==> src/rtl/vectored_int_ctrl_if.sv <==
// ---------------------------------------------------------------------------
// vectored_int_ctrl_if
// Groups the interrupt sources, the register bus and the processor
// request/acknowledge handshake of the vectored interrupt controller.
//   irq[3:0]        : external interrupt sources (edge-sensitive)
//   we/addr/wdata   : register write strobe, register select, write data
//   rdata           : register read data (combinational from addr)
//   int_req         : interrupt request to the processor
//   int_vector      : handler address for the current request
//   int_id          : index of the source requested / in service
//   int_ack         : processor took the interrupt (one-cycle pulse)
//   int_done        : processor executed eret (one-cycle pulse)
// master = processor/system side, slave = controller side.
// ---------------------------------------------------------------------------
interface vectored_int_ctrl_if;
    logic [3:0]  irq;
    logic        we;
    logic [1:0]  addr;
    logic [31:0] wdata;
    logic [31:0] rdata;
    logic        int_req;
    logic [31:0] int_vector;
    logic [1:0]  int_id;
    logic        int_ack;
    logic        int_done;

    modport master (
        output irq, we, addr, wdata, int_ack, int_done,
        input  rdata, int_req, int_vector, int_id
    );

    modport slave (
        input  irq, we, addr, wdata, int_ack, int_done,
        output rdata, int_req, int_vector, int_id
    );
endinterface

==> src/rtl/vectored_int_ctrl.sv <==
// ---------------------------------------------------------------------------
// vectored_int_ctrl
// Four-source vectored interrupt controller. Rising edges on irq latch into
// PENDING; the lowest-indexed pending and enabled source is presented to the
// processor as int_req with a handler address VBASE + 16*id. No nesting: a
// new request is only raised from IDLE, after the previous one is done.
// Ports:
//   clk   : clock, all state updates on the rising edge
//   reset : asynchronous, active-high reset
//   bus   : slave side of vectored_int_ctrl_if (sources, register bus,
//           processor handshake)
// Register map (addr):
//   0 ENABLE[3:0]  R/W
//   1 PENDING[3:0] read, write-1-to-clear
//   2 VBASE[31:0]  R/W, bits [5:0] read as 0
//   3 STATUS       {28'b0, state[1:0], in_service, int_req}, read-only
// ---------------------------------------------------------------------------
module vectored_int_ctrl (
    input  logic                 clk,
    input  logic                 reset,
    vectored_int_ctrl_if.slave   bus
);
    typedef enum logic [1:0] {
        ST_IDLE    = 2'd0,
        ST_REQ     = 2'd1,
        ST_SERVICE = 2'd2
    } state_t;

    state_t      r_state;
    logic [3:0]  r_irq_q;
    logic [3:0]  r_enable;
    logic [3:0]  r_pending;
    logic [31:0] r_vbase;
    logic        r_int_req;
    logic [31:0] r_int_vector;
    logic [1:0]  r_int_id;
    logic        r_in_service;

    logic [3:0]  w_edge;
    logic [3:0]  w_w1c;
    logic [3:0]  w_ack_clr;
    logic [3:0]  w_pending_next;
    logic [3:0]  w_arb;
    logic [1:0]  w_sel_id;
    logic        w_wr_enable;
    logic        w_wr_vbase;
    logic [31:0] w_rdata;

    assign w_edge      = bus.irq & ~r_irq_q;
    assign w_wr_enable = bus.we && (bus.addr == 2'd0);
    assign w_wr_vbase  = bus.we && (bus.addr == 2'd2);
    assign w_w1c       = (bus.we && (bus.addr == 2'd1)) ? bus.wdata[3:0] : 4'b0000;
    assign w_ack_clr   = ((r_state == ST_REQ) && bus.int_ack) ? (4'b0001 << r_int_id) : 4'b0000;
    assign w_arb       = r_pending & r_enable;

    // A fresh edge wins over any clear of the same bit in the same cycle.
    genvar gi;
    generate
        for (gi = 0; gi < 4; gi++) begin : g_pend
            assign w_pending_next[gi] = w_edge[gi] |
                                        (r_pending[gi] & ~w_w1c[gi] & ~w_ack_clr[gi]);
        end
    endgenerate

    // Fixed priority: lowest index wins (scan downwards, last hit sticks).
    always_comb begin
        w_sel_id = 2'd0;
        for (int i = 3; i >= 0; i--) begin
            if (w_arb[i]) begin
                w_sel_id = 2'(i);
            end
        end
    end

    always_comb begin
        w_rdata = 32'h0;
        case (bus.addr)
            2'd0:    w_rdata = {28'h0, r_enable};
            2'd1:    w_rdata = {28'h0, r_pending};
            2'd2:    w_rdata = r_vbase;
            default: w_rdata = {28'h0, r_state, r_in_service, r_int_req};
        endcase
    end

    always_ff @(posedge clk or posedge reset) begin
        if (reset) begin
            r_state      <= ST_IDLE;
            r_irq_q      <= 4'b0000;
            r_enable     <= 4'b0000;
            r_pending    <= 4'b0000;
            r_vbase      <= 32'h0000_0100;
            r_int_req    <= 1'b0;
            r_int_vector <= 32'h0;
            r_int_id     <= 2'd0;
            r_in_service <= 1'b0;
        end else begin
            r_irq_q   <= bus.irq;
            r_pending <= w_pending_next;
            if (w_wr_enable) begin
                r_enable <= bus.wdata[3:0];
            end
            if (w_wr_vbase) begin
                r_vbase <= {bus.wdata[31:6], 6'b000000};
            end

            case (r_state)
                ST_IDLE: begin
                    if (|w_arb) begin
                        r_state      <= ST_REQ;
                        r_int_req    <= 1'b1;
                        r_int_id     <= w_sel_id;
                        // 32-bit add, wraps silently.
                        r_int_vector <= r_vbase + {26'h0, w_sel_id, 4'b0000};
                    end
                end
                ST_REQ: begin
                    // id/vector are frozen here; only ack or a software
                    // clear of the requested bit moves us on.
                    if (bus.int_ack) begin
                        r_state      <= ST_SERVICE;
                        r_int_req    <= 1'b0;
                        r_in_service <= 1'b1;
                    end else if (!w_pending_next[r_int_id]) begin
                        r_state   <= ST_IDLE;
                        r_int_req <= 1'b0;
                    end
                end
                ST_SERVICE: begin
                    if (bus.int_done) begin
                        r_state      <= ST_IDLE;
                        r_in_service <= 1'b0;
                    end
                end
                default: begin
                    r_state      <= ST_IDLE;
                    r_int_req    <= 1'b0;
                    r_in_service <= 1'b0;
                end
            endcase
        end
    end

    assign bus.rdata      = w_rdata;
    assign bus.int_req    = r_int_req;
    assign bus.int_vector = r_int_vector;
    assign bus.int_id     = r_int_id;
endmodule

==> src/flat_wrapper.sv <==
// flat-port wrapper written by rule: the top's interface ports become plain ports
module vectored_int_ctrl_flat 
  (clk, reset, bus_irq, bus_we, bus_addr, bus_wdata, bus_int_ack, bus_int_done, bus_rdata, bus_int_req, bus_int_vector, bus_int_id);
  vectored_int_ctrl_if bus_i ();
  input  logic clk;
  input  logic reset;
  input wire logic [$bits(bus_i.irq)-1:0] bus_irq;
  input wire logic [$bits(bus_i.we)-1:0] bus_we;
  input wire logic [$bits(bus_i.addr)-1:0] bus_addr;
  input wire logic [$bits(bus_i.wdata)-1:0] bus_wdata;
  input wire logic [$bits(bus_i.int_ack)-1:0] bus_int_ack;
  input wire logic [$bits(bus_i.int_done)-1:0] bus_int_done;
  output wire logic [$bits(bus_i.rdata)-1:0] bus_rdata;
  output wire logic [$bits(bus_i.int_req)-1:0] bus_int_req;
  output wire logic [$bits(bus_i.int_vector)-1:0] bus_int_vector;
  output wire logic [$bits(bus_i.int_id)-1:0] bus_int_id;
  assign bus_i.irq = bus_irq;
  assign bus_i.we = bus_we;
  assign bus_i.addr = bus_addr;
  assign bus_i.wdata = bus_wdata;
  assign bus_i.int_ack = bus_int_ack;
  assign bus_i.int_done = bus_int_done;
  assign bus_rdata = bus_i.rdata;
  assign bus_int_req = bus_i.int_req;
  assign bus_int_vector = bus_i.int_vector;
  assign bus_int_id = bus_i.int_id;
  vectored_int_ctrl u_core (.clk(clk), .reset(reset), .bus(bus_i));
endmodule
==> config.mk <==
export PLATFORM = asap7
export DESIGN_NAME = vectored_int_ctrl_flat
export DESIGN_NICKNAME = d
export VERILOG_FILES = /design/src/rtl/vectored_int_ctrl_if.sv /design/src/rtl/vectored_int_ctrl.sv /design/src/flat_wrapper.sv
export SDC_FILE = /design/constraint.sdc
export NUM_CORES = 1
export LEC_CHECK = 0
export ABC_AREA = 1
export ABC_CLOCK_PERIOD_IN_PS = 470
export BUFFER_PORTS_ARGS = -buffer_cell BUFx2_ASAP7_75t_R
export CORE_MARGIN = 1.2
export CORE_UTILIZATION = 50
export CORNER = BC
export DETAILED_ROUTE_END_ITERATION = 10
export GPL_ROUTABILITY_DRIVEN = 0
export PLACE_DENSITY = 0.74
export SETUP_SLACK_MARGIN = 40.0
export SLEW_MARGIN = 20
export SYNTH_ARGS = -nofsm -noshare
export SYNTH_HDL_FRONTEND = slang
export SYNTH_SLANG_ARGS = --single-unit
==> constraint.sdc <==
# times in ps, capacitances in fF
create_clock -name clk -period 470 [get_ports clk]
set_input_delay 94 -clock clk [delete_from_list [all_inputs] [get_ports clk]]
set_output_delay 94 -clock clk [all_outputs]
set_load 1 [all_outputs]
==> Yosys cells after proc, flatten, opt, wreduce, memory -nomap -nowiden <==
Index checks and enable logic that the tools add are counted.
{ "totals": {"ff_bits": 76, "output_inout_bits": 67, "input_bits": 43, "elab_cells": 77} }
{ "classes": {"bitwise_logic": 25, "addsub": 1, "shift": 1, "n_mux": 21, "magnitude_cmp": 1, "n_reduce_logical": 11, "n_eq_ne": 8} }
{ "op_table": {"columns": ["op", "n"], "rows": [
  ["one-hot mux 32 bit (3 select lines)", 1],
  ["adder 32 x 6 -> 32 bit", 1],
  ["2-to-1 mux 2 bit", 8],
  ["NOT 1 bit", 10],
  ["AND reduction 3 bit", 3],
  ["bitwise AND 1 bit", 8],
  ["bitwise AND 4 bit", 2],
  ["2-to-1 mux 4 bit", 2],
  ["2-to-1 mux 1 bit", 6],
  ["one-hot mux 1 bit (3 select lines)", 2],
  ["one-hot mux 2 bit (3 select lines)", 1],
  ["equality test 2 x 1 -> 1 bit, second input constant", 2],
  ["equality test 2 bit, second input constant", 2],
  ["logical AND 1 bit", 4],
  ["logical NOT 2 bit", 2],
  ["!= test 2 bit, second input constant", 2],
  ["NOT 4 bit", 1],
  ["OR 1 bit", 4],
  ["OR reduction 4 bit", 1],
  ["<< shifter 1 x 2 -> 4 bit, first input constant", 1],
  ["less-than comparator 2 x 3 -> 1 bit, second input constant", 1],
  ["!= test 3 bit, second input constant", 1],
  ["binary-select mux 1 bit (select 2 bit)", 1],
  ["!= test 2 x 1 -> 1 bit, second input constant", 1],
  ["AND reduction 2 bit", 1]
]} }

==> Longest topological paths before layout <==
Gate-level depths: netlist of the first run.
{ "depth": {"depth_word": 12, "depth_mapped": 11} }

==> Worst setup path before layout of the first run <==
Ideal clock, no wire load.
{ "synth_path": {"path_kind": "input-to-output", "startpoint": "in bus_addr[1]", "endpoint": "out bus_rdata[0]", "arrival_ps": 165.3, "path_stages": 4, "t_required_ps": 376.0, "setup_slack_ps": 210.7, "cell_sequence": "BUFx6f > BUFx2 > AND3x1 > AO221x1"} }
{ "synth_between": {"elab_chain_cells": 2, "elab_cells_between_ends": 4} }
{ "synth_lines": {"columns": ["item", "line", "rtl"], "rows": [
  ["from (decl)", "flat_wrapper.sv:9", "input wire logic [$bits(bus_i.addr)-1:0] bus_addr;"],
  ["equality test 2 bit (tied with other cells)", "vectored_int_ctrl.sv:77", "case (bus.addr)"],
  ["one-hot mux 32 bit (3 select lines) *", "vectored_int_ctrl.sv:77", null],
  ["to (decl)", "flat_wrapper.sv:13", "output wire logic [$bits(bus_i.rdata)-1:0] bus_rdata;"]
]} }
Mark *: on every way between the ends. The rest lies on a longest branch, timed or not.

==> Worst setup path in the final report of the first run <==
{ "layout_path": {"startpoint": "in bus_addr[1]", "endpoint": "out bus_rdata[1]"} }
The elaborated chain is that of the path after synthesis.

==> results of run 1 <==
==> worst max-delay path, stage by stage <==
cell     delay, ps
BUFx2           48
NOR2x1          29
AO221x1         28
BUFx2           14
==> sequential cells by signal, indices dropped and copies added (netlist names) <==
signal,flops
u_core.bus.int_vector,27
u_core.r_vbase,26
u_core.r_enable,4
u_core.r_irq_q,4
u_core.r_pending,4
u_core.r_state,2
u_core.bus.int_id,1
u_core.bus.int_req,1
u_core.r_in_service,1
==> worst paths after layout <==
path | to | slack (ps) | start
min reg2reg | u_core.r_pending[0] | 45 | u_core.r_irq_q[0]
min in group asynchronous | u_core.bus.int_vector[30] | 55 | reset
min | u_core.r_pending[0] | 45 | u_core.r_irq_q[0]
max | bus_rdata[1] | 157 | bus_addr[1]
max reg2reg | u_core.bus.int_vector[6] | 218 | u_core.r_enable[3]
max in group asynchronous | u_core.r_state[1] | 317 | reset
==> Yosys cell counts <==
library cell and count:
BUFx6f 4, OR4x1 1, DFFASRHQNx1 70, AOI221x1 1, OAI21x1 12, NOR2x1 36
AND3x1 32, AO21x1 36, NAND2x2 1, BUFx2 20, BUFx3 1, NAND3x2 1
OA21x2 27, NOR2x2 1, NAND2x1 43, TIEHIx1 1, NAND3x1 2, INVx2 5
AND4x1 1, INVx1 73, BUFx4f 1, AND2x2 4, TIELOx1 1, AO221x1 4
INVx8 1
==> per-stage QoR <==
step | cells | worst slack, ps
2_1_floorplan | 453 | 192
3_3_place_gp | 604 | 158
3_5_place_dp | 604 | 159
4_1_cts | 618 | 159
5_1_grt | 618 | 151
6_report | 618 | 157
==> layout make-up <==
type	instances	area, sq um	share of cell area [%]
sequential	70	26.5	41.7
multi-input combinational	202	19.3	30.3
timing repair buffer	103	7.54	11.8
inverter	79	3.65	5.72
tie	76	3.32	5.22
tap	74	2.16	3.39
clock buffer	13	1.11	1.74
clock inverter	1	0.0729	0.114
==> cells by family (layout without fill, tap and decap cells) <==
group                  Yosys count  in the layout  share of synthesized area, %
other                            2             76                         0.169
and+or+nand+nor                122            122                          21.6
buffers and inverters          105            196                          11.4
AOI/OAI and AO/OA               80             80                          15.6
DFF                             70             70                          51.3
==> where the power goes <==
group	internal [mW]	switching, mW
logic	0.216	0.236
clock network	0.0489	0.0728
registers	0.326	0.0457
total	0.591	0.355
==> layer usage <==
metal,global-route usage (%),vias to the layer above
M1,-,1408
M6,0,0
M5,4.10,2
M4,3.61,70
M3,14.7,260
M2,18.4,1914
M7,0,-
==> results.py, run 1 <==
metrics = {
    "critical_path": {
        "worstSetupPathType": "input port to output port",
        "ff2ff_path_depth": 6,
        "start_kind": "input port",
        "cp_max_fo": 34,
        "end_kind": "output port",
        "cp.required_ps": 376,
        "critPathArrivalTime_ps": 219,
    },
    "timing": {
        "skew_ps": 3.87,
        "setup-violations-final": 0,
        "holdWs_ps": 45.0,
        "rsz0062_at_grt": "no",
        "drv_slew": 0,
        "hold_violations": 0,
        "slew_headroom_pct": 37.3,
        "worstMarginPinSlew_ps": 200,
        "period_needed_ps": 313,
        "fin_crit_sh_pct": 66.6,
        "max_freq_ghz": 3.20,
        "setup_tns_ps": 0,
    },
    "grt": {
        "grt_pass1_wl_microns": 1700,
        "track_usage_pct": 8.22,
        "grt-ovfl-total": 0,
        "grt_pass1_vias": 3518,
        "grt_max_degree": 57,
    },
    "clocking": {
        "post-cts-setup-buffers": 0,
        "tritoncts": "done",
        "hold_buffers": 0,
        "max-clock-path-buffers": 2,
        "clock-root-buffer": "BUFx2",
        "cts_sinks": 70,
        "insertion_delay_ps": 46,
        "cts_resized": 0,
        "numCtsBuffers": 9,
        "clk_pin_slew_ps": 22,
        "h-tree-depth": 3,
    },
    "floorplanning": {
        "coreArea_sq_um": 101,
        "rows": 37,
        "initial_core_util_pct": 51.3,
        "die_y_microns": 12.6,
        "die_area_sq_um": 158,
        "fp.dieW_microns": 12.6,
        "pin_count": 110,
    },
    "final_layout": {
        "fin_nets": 584,
        "final_util_pct": 63.1,
        "layout-drive-gt1-share_pct": 29.2,
        "area_delta_synth_final_pct": 23.1,
        "nFillCells": 576,
        "mostFrequentLayoutCell": "BUFx2",
        "layout_common_cells": "BUFx2, INVx1, DFFASRHQNx1, TIEHIx1, NAND2x1",
        "num_antenna_cells": 0,
        "final_area_sq_um": 63.7,
    },
    "hold_path": {
        "worstHoldPathCells": 2,
        "min_path_type": "flip-flop to flip-flop",
    },
    "pwr": {
        "leakagePower_nw": 28.4,
        "finalPower_uw": 946,
        "ir_drop_v": 0.00481,
        "power_density_nw_per_um2": 14800,
    },
    "synth": {
        "syn_area_sq_um": 51.8,
        "synth.yosys.seq_area_share_pct": 51.3,
        "synth_top_area_share_pct": 51.3,
        "ys_types": 25,
        "synth_area_per_cell_sq_um": 0.137,
        "syn_inst": 379,
        "yosys-top-cells-area": "DFFASRHQNx1, NAND2x1, INVx1",
        "ys_ff_latch": 70,
        "yosys.area.top_type": "DFFASRHQNx1",
        "yosys_warnings": 1,
    },
    "drt": {
        "wl_m2_microns": 381,
        "drt_first_pass_iters": 4,
        "drt_first_iter_violations": 91,
        "m4WireLength_microns": 121,
        "via_count": 3654,
        "drc": 0,
        "m3_length_microns": 463,
        "vias_per_cell": 5.91,
        "wl_per_cell_microns": 1.66,
        "wl_microns": 1020,
        "ant_nets": 0,
    },
    "placement": {
        "placed_area_sq_um": 62.5,
        "io_buffers": 101,
        "hpwl_microns": 753,
    },
    "run_status": {
        "status": "complete, no violations",
    },
    "flow_run": {
        "drv_cap": 0,
    },
}
No activity file was read; power rests on OpenSTA's default activity.
==> inputs of run 2 (changes only) <==
--- a/config.mk
+++ b/config.mk
@@ -5,15 +5,15 @@
 export SDC_FILE = /design/constraint.sdc
 export NUM_CORES = 1
 export LEC_CHECK = 0
-export ABC_AREA = 1
-export ABC_CLOCK_PERIOD_IN_PS = 470
+export ABC_AREA = 0
+export ABC_CLOCK_PERIOD_IN_PS = 270
 export BUFFER_PORTS_ARGS = -buffer_cell BUFx2_ASAP7_75t_R
 export CORE_MARGIN = 1.2
-export CORE_UTILIZATION = 50
+export CORE_UTILIZATION = 48
 export CORNER = BC
 export DETAILED_ROUTE_END_ITERATION = 10
 export GPL_ROUTABILITY_DRIVEN = 0
-export PLACE_DENSITY = 0.74
+export PLACE_DENSITY = 0.75
 export SETUP_SLACK_MARGIN = 40.0
 export SLEW_MARGIN = 20
 export SYNTH_ARGS = -nofsm -noshare
==> constraint.sdc (replaced) <==
# times in ps, capacitances in fF
create_clock -name clk -period 270 [get_ports clk]
set_input_delay 54 -clock clk [delete_from_list [all_inputs] [get_ports clk]]
set_output_delay 54 -clock clk [all_outputs]
set_load 1 [all_outputs]
==> run 2 against run 1 <==
- worst setup slack got worse by 110 ps
- design area fell by 1.1%
- wire length fell by 1.4%
- critical path depth rose by 2
- non-clock buffer count rose by 3
- utilization fell by 1.3 points
- cell count fell by 5.0%
- flip-flop and latch count did not move
- sequential share of layout area rose by 0.44 points
- largest cell class unchanged
- synthesized area fell by 2.6%
- first-iteration DRC count rose by 31%
==> results.py, run 2 <==
metrics = {
    "run_status": {
        "status": "complete, no violations",
    },
    "clocking": {
        "clock-root-buffer": "BUFx2",
        "h-tree-depth": 3,
        "cts_sinks": 70,
        "hold_buffers": 0,
        "max-clock-path-buffers": 2,
        "cts_resized": 0,
        "insertion_delay_ps": 45,
        "post-cts-setup-buffers": 0,
        "numCtsBuffers": 9,
        "clk_pin_slew_ps": 24,
        "tritoncts": "done",
    },
    "hold_path": {
        "worstHoldStart": "bus_irq[2]",
        "min_path_type": "input port to flip-flop",
        "holdPathEnd": "u_core.r_irq_q[2]",
        "worstHoldPathCells": 1,
    },
    "floorplanning": {
        "coreArea_sq_um": 102,
        "fp.dieW_microns": 12.6,
        "initial_core_util_pct": 49.4,
        "rows": 37,
        "die_area_sq_um": 160,
        "die_y_microns": 12.6,
        "pin_count": 110,
    },
    "critical_path": {
        "cp_max_fo": 26,
        "r2r-start": "u_core.r_pending[2]",
        "cp_slowest_cell": "BUFx6f",
        "crit_buf_inv": 4,
        "ff2ff_path_depth": 6,
        "cp.required_ps": 216,
        "r2r_slack_ps": 55,
        "r2r-end": "u_core.bus.int_vector[29]",
        "slowest_delay_ps": 22,
        "critPathTopFamily": "buffers and inverters",
        "end_kind": "output port",
        "critPathArrivalTime_ps": 168,
        "start_kind": "input port",
        "worstSetupPathType": "input port to output port",
        "cp_common_cell": "BUFx2",
        "worstPathCellList": "BUFx2 > INVx3 > OR2x2 > BUFx6f > NOR2x1 > BUFx2",
    },
    "drt": {
        "via_count": 3620,
        "vias_per_cell": 6.17,
        "drt_first_pass_iters": 2,
        "m4WireLength_microns": 106,
        "drc": 0,
        "wl_per_cell_microns": 1.72,
        "wl_m2_microns": 363,
        "wl_microns": 1010,
        "m3_length_microns": 484,
        "drt_first_iter_violations": 119,
        "ant_nets": 0,
    },
    "synth": {
        "synth.yosys.seq_area_share_pct": 52.6,
        "syn_inst": 344,
        "yosys_warnings": 1,
        "synth-main-ff-cell": "DFFASRHQNx1",
        "synthTopCellsByCount": "DFFASRHQNx1, NAND2x1, OA21x2",
        "syn_area_sq_um": 50.4,
        "synth_top_area_share_pct": 52.6,
        "yosys-top-cells-area": "DFFASRHQNx1, OA21x2, NAND2x1",
        "yosys.area.top_type": "DFFASRHQNx1",
        "ys_types": 31,
        "synthArstFlopShare_pct": 100,
        "ys_ff_latch": 70,
        "synth_area_per_cell_sq_um": 0.147,
        "yosysMostFrequentCell": "DFFASRHQNx1",
    },
    "placement": {
        "hpwl_microns": 760,
        "dp_slack_ps": 49.5,
        "io_buffers": 101,
    },
    "timing": {
        "period_needed_ps": 222,
        "hold_violations": 0,
        "setup-violations-final": 0,
        "max_freq_ghz": 4.50,
        "drv_slew": 0,
        "rsz0062_at_grt": "no",
        "setup_tns_ps": 0,
        "setup_ws_ps": 47.8,
        "holdWs_ps": 6.34,
        "skew_ps": 3.75,
        "slew_headroom_pct": 62.2,
        "fin_crit_sh_pct": 82.3,
        "worstMarginPinSlew_ps": 121,
    },
    "grt": {
        "grt_pass1_wl_microns": 1630,
        "grt_use_m3_pct": 14.9,
        "gr-usage-m4_pct": 2.71,
        "track_usage_pct": 7.75,
        "grt-ovfl-total": 0,
        "use_m2_pct": 17.3,
        "busiest_layer": "M2",
        "grt_max_degree": 53,
        "grt_pass1_vias": 3365,
    },
    "final_layout": {
        "num_antenna_cells": 0,
        "largest_register_ffs": 27,
        "layout_common_cells": "BUFx2, DFFASRHQNx1, TIEHIx1, NAND2x1, OA21x2",
        "mostFrequentLayoutCell": "BUFx2",
        "layout-drive-gt1-share_pct": 38.6,
        "fin_nets": 552,
        "final_util_pct": 61.8,
        "area_delta_synth_final_pct": 25.0,
    },
    "pwr": {
        "leakagePower_nw": 30.1,
        "p_comb_share_pct": 42.9,
        "p_int_uw": 993,
        "ir_drop_v": 0.00857,
        "seq_power_share_pct": 41.3,
        "power_density_nw_per_um2": 24400,
        "sw_frac_of_total_pct": 35.5,
        "clkPwrFrac_pct": 15.9,
        "power.switching_uw": 547,
    },
    "flow_run": {
        "drv_cap": 0,
    },
}
[run 2: cell types whose count changed after synthesis, sizes merged, moves of 6 or more]
cell / previous run / this run
OA21: 27 / 60
AND3: 32 / 3
AO32: 0 / 6
OAI21: 12 / 3
INV: 79 / 44
NAND2: 44 / 64
NOR2: 37 / 28
AO21: 36 / 12
[run 2: per-layer routing]
layer / up-vias / part of all wire [%]
M1: 1344 / -
M2: 1959 / 36
M3: 246 / 48
M4: 71 / 10
M5: 0 / 5.4
M6: 0 / 0
M7: - / 0
[run 2: cell families after synthesis]
| family | share of synthesized area [%] |
|---|---|
| other cells | 0.174 |
| flops | 52.6 |
| buf+inv | 8.47 |
| simple gates | 19.4 |
| compound gates | 19.3 |
[run 2: cell type report]
cell class / instances / area (sq um)
multi-input combinational: 202 / 19.5
timing repair buffer: 106 / 8.03
tap: 74 / 2.16
inverter: 44 / 2.00
fill: 579 / 38.9
sequential: 70 / 26.5
clock buffer: 15 / 1.46
tie: 76 / 3.32
[run 2: worst max path at each step]
stage,slack [ps],cells after the start,to,start
after floorplan,66,6,bus_rdata[10],bus_addr[1]
after global placement,50,6,bus_rdata[7],bus_addr[1]
after detailed placement,49,6,bus_rdata[6],bus_addr[1]
after CTS,48,4,bus_rdata[3],u_core.r_state[1]
after global routing,41,4,bus_rdata[3],u_core.r_state[1]
final,48,6,bus_rdata[7],bus_addr[1]
[run 2: power by group through the flow]
stage / Combinational, mW / Sequential, mW / Clock (mW)
2_1_floorplan: 0.544 / 0.624 / 0
3_3_place_gp: 0.653 / 0.646 / 0
3_5_place_dp: 0.660 / 0.648 / 0
4_1_cts: 0.663 / 0.636 / 0.247
5_1_grt: 0.694 / 0.643 / 0.259
6_report: 0.660 / 0.635 / 0.244
[run 2: per-stage QoR]
| stage | power [mW] | std cells | instance area [sq um] |
|---|---|---|---|
| after floorplan | 1.17 | 418 | 53.7 |
| after global placement | 1.30 | 572 | 61.6 |
| after detailed placement | 1.31 | 572 | 61.6 |
| after CTS | 1.55 | 587 | 63.0 |
| after global routing | 1.59 | 587 | 63.0 |
| final | 1.54 | 587 | 63.0 |
==> inputs of run 3 (changes only) <==
--- a/config.mk
+++ b/config.mk
@@ -6,14 +6,14 @@
 export NUM_CORES = 1
 export LEC_CHECK = 0
 export ABC_AREA = 0
-export ABC_CLOCK_PERIOD_IN_PS = 270
+export ABC_CLOCK_PERIOD_IN_PS = 220
 export BUFFER_PORTS_ARGS = -buffer_cell BUFx2_ASAP7_75t_R
 export CORE_MARGIN = 1.2
-export CORE_UTILIZATION = 48
+export CORE_UTILIZATION = 50
 export CORNER = BC
 export DETAILED_ROUTE_END_ITERATION = 10
 export GPL_ROUTABILITY_DRIVEN = 0
-export PLACE_DENSITY = 0.75
+export PLACE_DENSITY = 0.74
 export SETUP_SLACK_MARGIN = 40.0
 export SLEW_MARGIN = 20
 export SYNTH_ARGS = -nofsm -noshare
==> constraint.sdc (replaced) <==
# times in ps, capacitances in fF
create_clock -name clk -period 220 [get_ports clk]
set_input_delay 44 -clock clk [delete_from_list [all_inputs] [get_ports clk]]
set_output_delay 44 -clock clk [all_outputs]
set_load 1 [all_outputs]
==> run 3 against run 2 <==
- die area shrank 3.2%
- register-to-register slack lost 32 ps
- count of clock-buffer cells in the layout shrank 4
- utilization grew 9.1 points
- combinational power grew 73%
- power grew 40%
==> results.py, run 3 (synthesis gave the netlist of run 2 again) <==
metrics = {
    "floorplanning": {
        "rows": 36,
        "die_y_microns": 12.4,
        "fp.dieW_microns": 12.4,
        "die_area_sq_um": 155,
        "pin_count": 110,
        "coreArea_sq_um": 97.1,
        "initial_core_util_pct": 51.9,
    },
    "clocking": {
        "h-tree-depth": 3,
        "clock-root-buffer": "BUFx2",
        "insertion_delay_ps": 47,
        "numCtsBuffers": 9,
        "max-clock-path-buffers": 2,
        "tritoncts": "done",
        "clk_pin_slew_ps": 27,
        "cts_sinks": 70,
    },
    "timing": {
        "setup_tns_ps": 0,
        "slew_headroom_pct": 67.5,
        "max_freq_ghz": 4.87,
        "rsz0062_at_grt": "yes",
        "setup-violations-final": 0,
        "hold_violations": 0,
        "skew_ps": 4.25,
        "setup_ws_ps": 14.7,
        "fin_crit_sh_pct": 93.3,
        "drv_slew": 0,
        "period_needed_ps": 205,
        "worstMarginPinSlew_ps": 104,
    },
    "critical_path": {
        "cp_slowest_cell": "DFFASRHQNx1",
        "cp_max_fo": 3,
        "cp.required_ps": 176,
        "critPathTopFamily": "flip-flops",
        "critPathArrivalTime_ps": 161,
        "crit_buf_inv": 2,
        "end_kind": "output port",
        "slowest_delay_ps": 49,
        "start_kind": "flip-flop",
        "worstPathCellList": "INVx1 > OA211x2 > AO21x1 > BUFx3",
        "worstSetupPathType": "flip-flop to output port",
    },
    "drt": {
        "via_count": 3871,
        "wl_microns": 1160,
        "ant_nets": 0,
        "drc": 0,
        "vias_per_cell": 6.10,
        "drt_first_iter_violations": 96,
        "drt_first_pass_iters": 4,
        "wl_per_cell_microns": 1.82,
    },
    "pwr": {
        "p_comb_share_pct": 53.0,
        "p_int_mw": 1.37,
        "sw_frac_of_total_pct": 36.5,
        "clkPwrFrac_pct": 12.3,
        "leakagePower_nw": 35.4,
        "seq_power_share_pct": 34.8,
        "power.switching_uw": 788,
        "power_density_nw_per_um2": 31300,
        "ir_drop_v": 0.00926,
    },
    "final_layout": {
        "largest_register_ffs": 27,
        "final_area_sq_um": 68.9,
        "final_util_pct": 70.9,
        "layout_common_cells": "BUFx2, DFFASRHQNx1, TIEHIx1, OA21x2, NAND2x1",
        "fin_nets": 601,
        "final_cells": 635,
        "mostFrequentLayoutCell": "BUFx2",
        "nFillCells": 535,
        "layout-drive-gt1-share_pct": 46.0,
        "num_antenna_cells": 0,
        "area_delta_synth_final_pct": 36.6,
    },
    "grt": {
        "grt_pass1_wl_microns": 1710,
        "track_usage_pct": 8.79,
        "grt_max_degree": 53,
        "grt_pass1_vias": 3505,
        "grt-ovfl-total": 0,
    },
    "placement": {
        "placed_area_sq_um": 61.7,
        "hpwl_microns": 755,
        "dp_slack_ps": 21.6,
        "placed_cells": 572,
        "io_buffers": 101,
    },
    "flow_run": {
        "drv_cap": 0,
    },
    "run_status": {
        "status": "complete, no violations",
    },
    "hold_path": {
        "min_path_type": "input port to flip-flop",
    },
}
==> run 3: path summary, 6_finish.rpt <==
path                                startpoint  slack, ps                         to  cells after the start
setup / recovery           u_core.r_pending[1]         15               bus_rdata[1]                      4
hold / removal                      bus_irq[3]          6          u_core.r_irq_q[3]                      2
setup reg to reg           u_core.r_pending[3]         23  u_core.bus.int_vector[24]                      8
hold reg to reg              u_core.r_irq_q[0]         42        u_core.r_pending[0]                      1
max in group asynchronous                reset        145        u_core.r_pending[3]                      3
min in group asynchronous                reset          9  u_core.bus.int_vector[26]                      2
==> run 3: cell type report <==
cell class,count,area (sq um),area share (%)
flip-flops and latches,70,26.5,38.5
multi-input cells,202,20.2,29.3
repair buffers,155,13.4,19.5
tie cells,76,3.32,4.83
well taps,72,2.10,3.05
inverters,44,2.04,2.96
clock buffers,11,0.802,1.16
clock inverters,5,0.423,0.614
==> run 3: repair_timing <==
action                     CTS  global route
hold buffers                 4             0
setup endpoints to repair   58            62
resized for setup           14            35
setup buffers               12            22
pin swaps                    3             6
hold endpoints to repair     4             0
cloned                       4             5
==> run 3: power groups by stage <==
stage | registers [mW] | clock network [mW] | logic [mW]
2_1_floorplan | 0.766 | 0 | 0.667
3_3_place_gp | 0.792 | 0 | 0.807
3_5_place_dp | 0.793 | 0 | 0.815
4_1_cts | 0.751 | 0.267 | 0.949
5_1_grt | 0.758 | 0.282 | 1.19
6_report | 0.750 | 0.264 | 1.14
==> run 3: stage by stage <==
| step | hold WS (ps) | power [mW] |
|---|---|---|
| 2_1_floorplan | 34.0 | 1.43 |
| 3_5_place_dp | 42.4 | 1.61 |
| 6_report | 6.19 | 2.16 |
| 4_1_cts | 5.32 | 1.97 |
| 5_1_grt | 0.912 | 2.23 |
| 3_3_place_gp | 42.3 | 1.60 |
==> run 3: per-layer routing <==
metal	vias up	global-route usage, %	routed length (microns)
M7	-	0	0
M6	0	0	0
M5	0	3.65	64
M4	72	2.96	128
M3	288	17.7	574
M2	2068	18.9	388
M1	1443	-	-
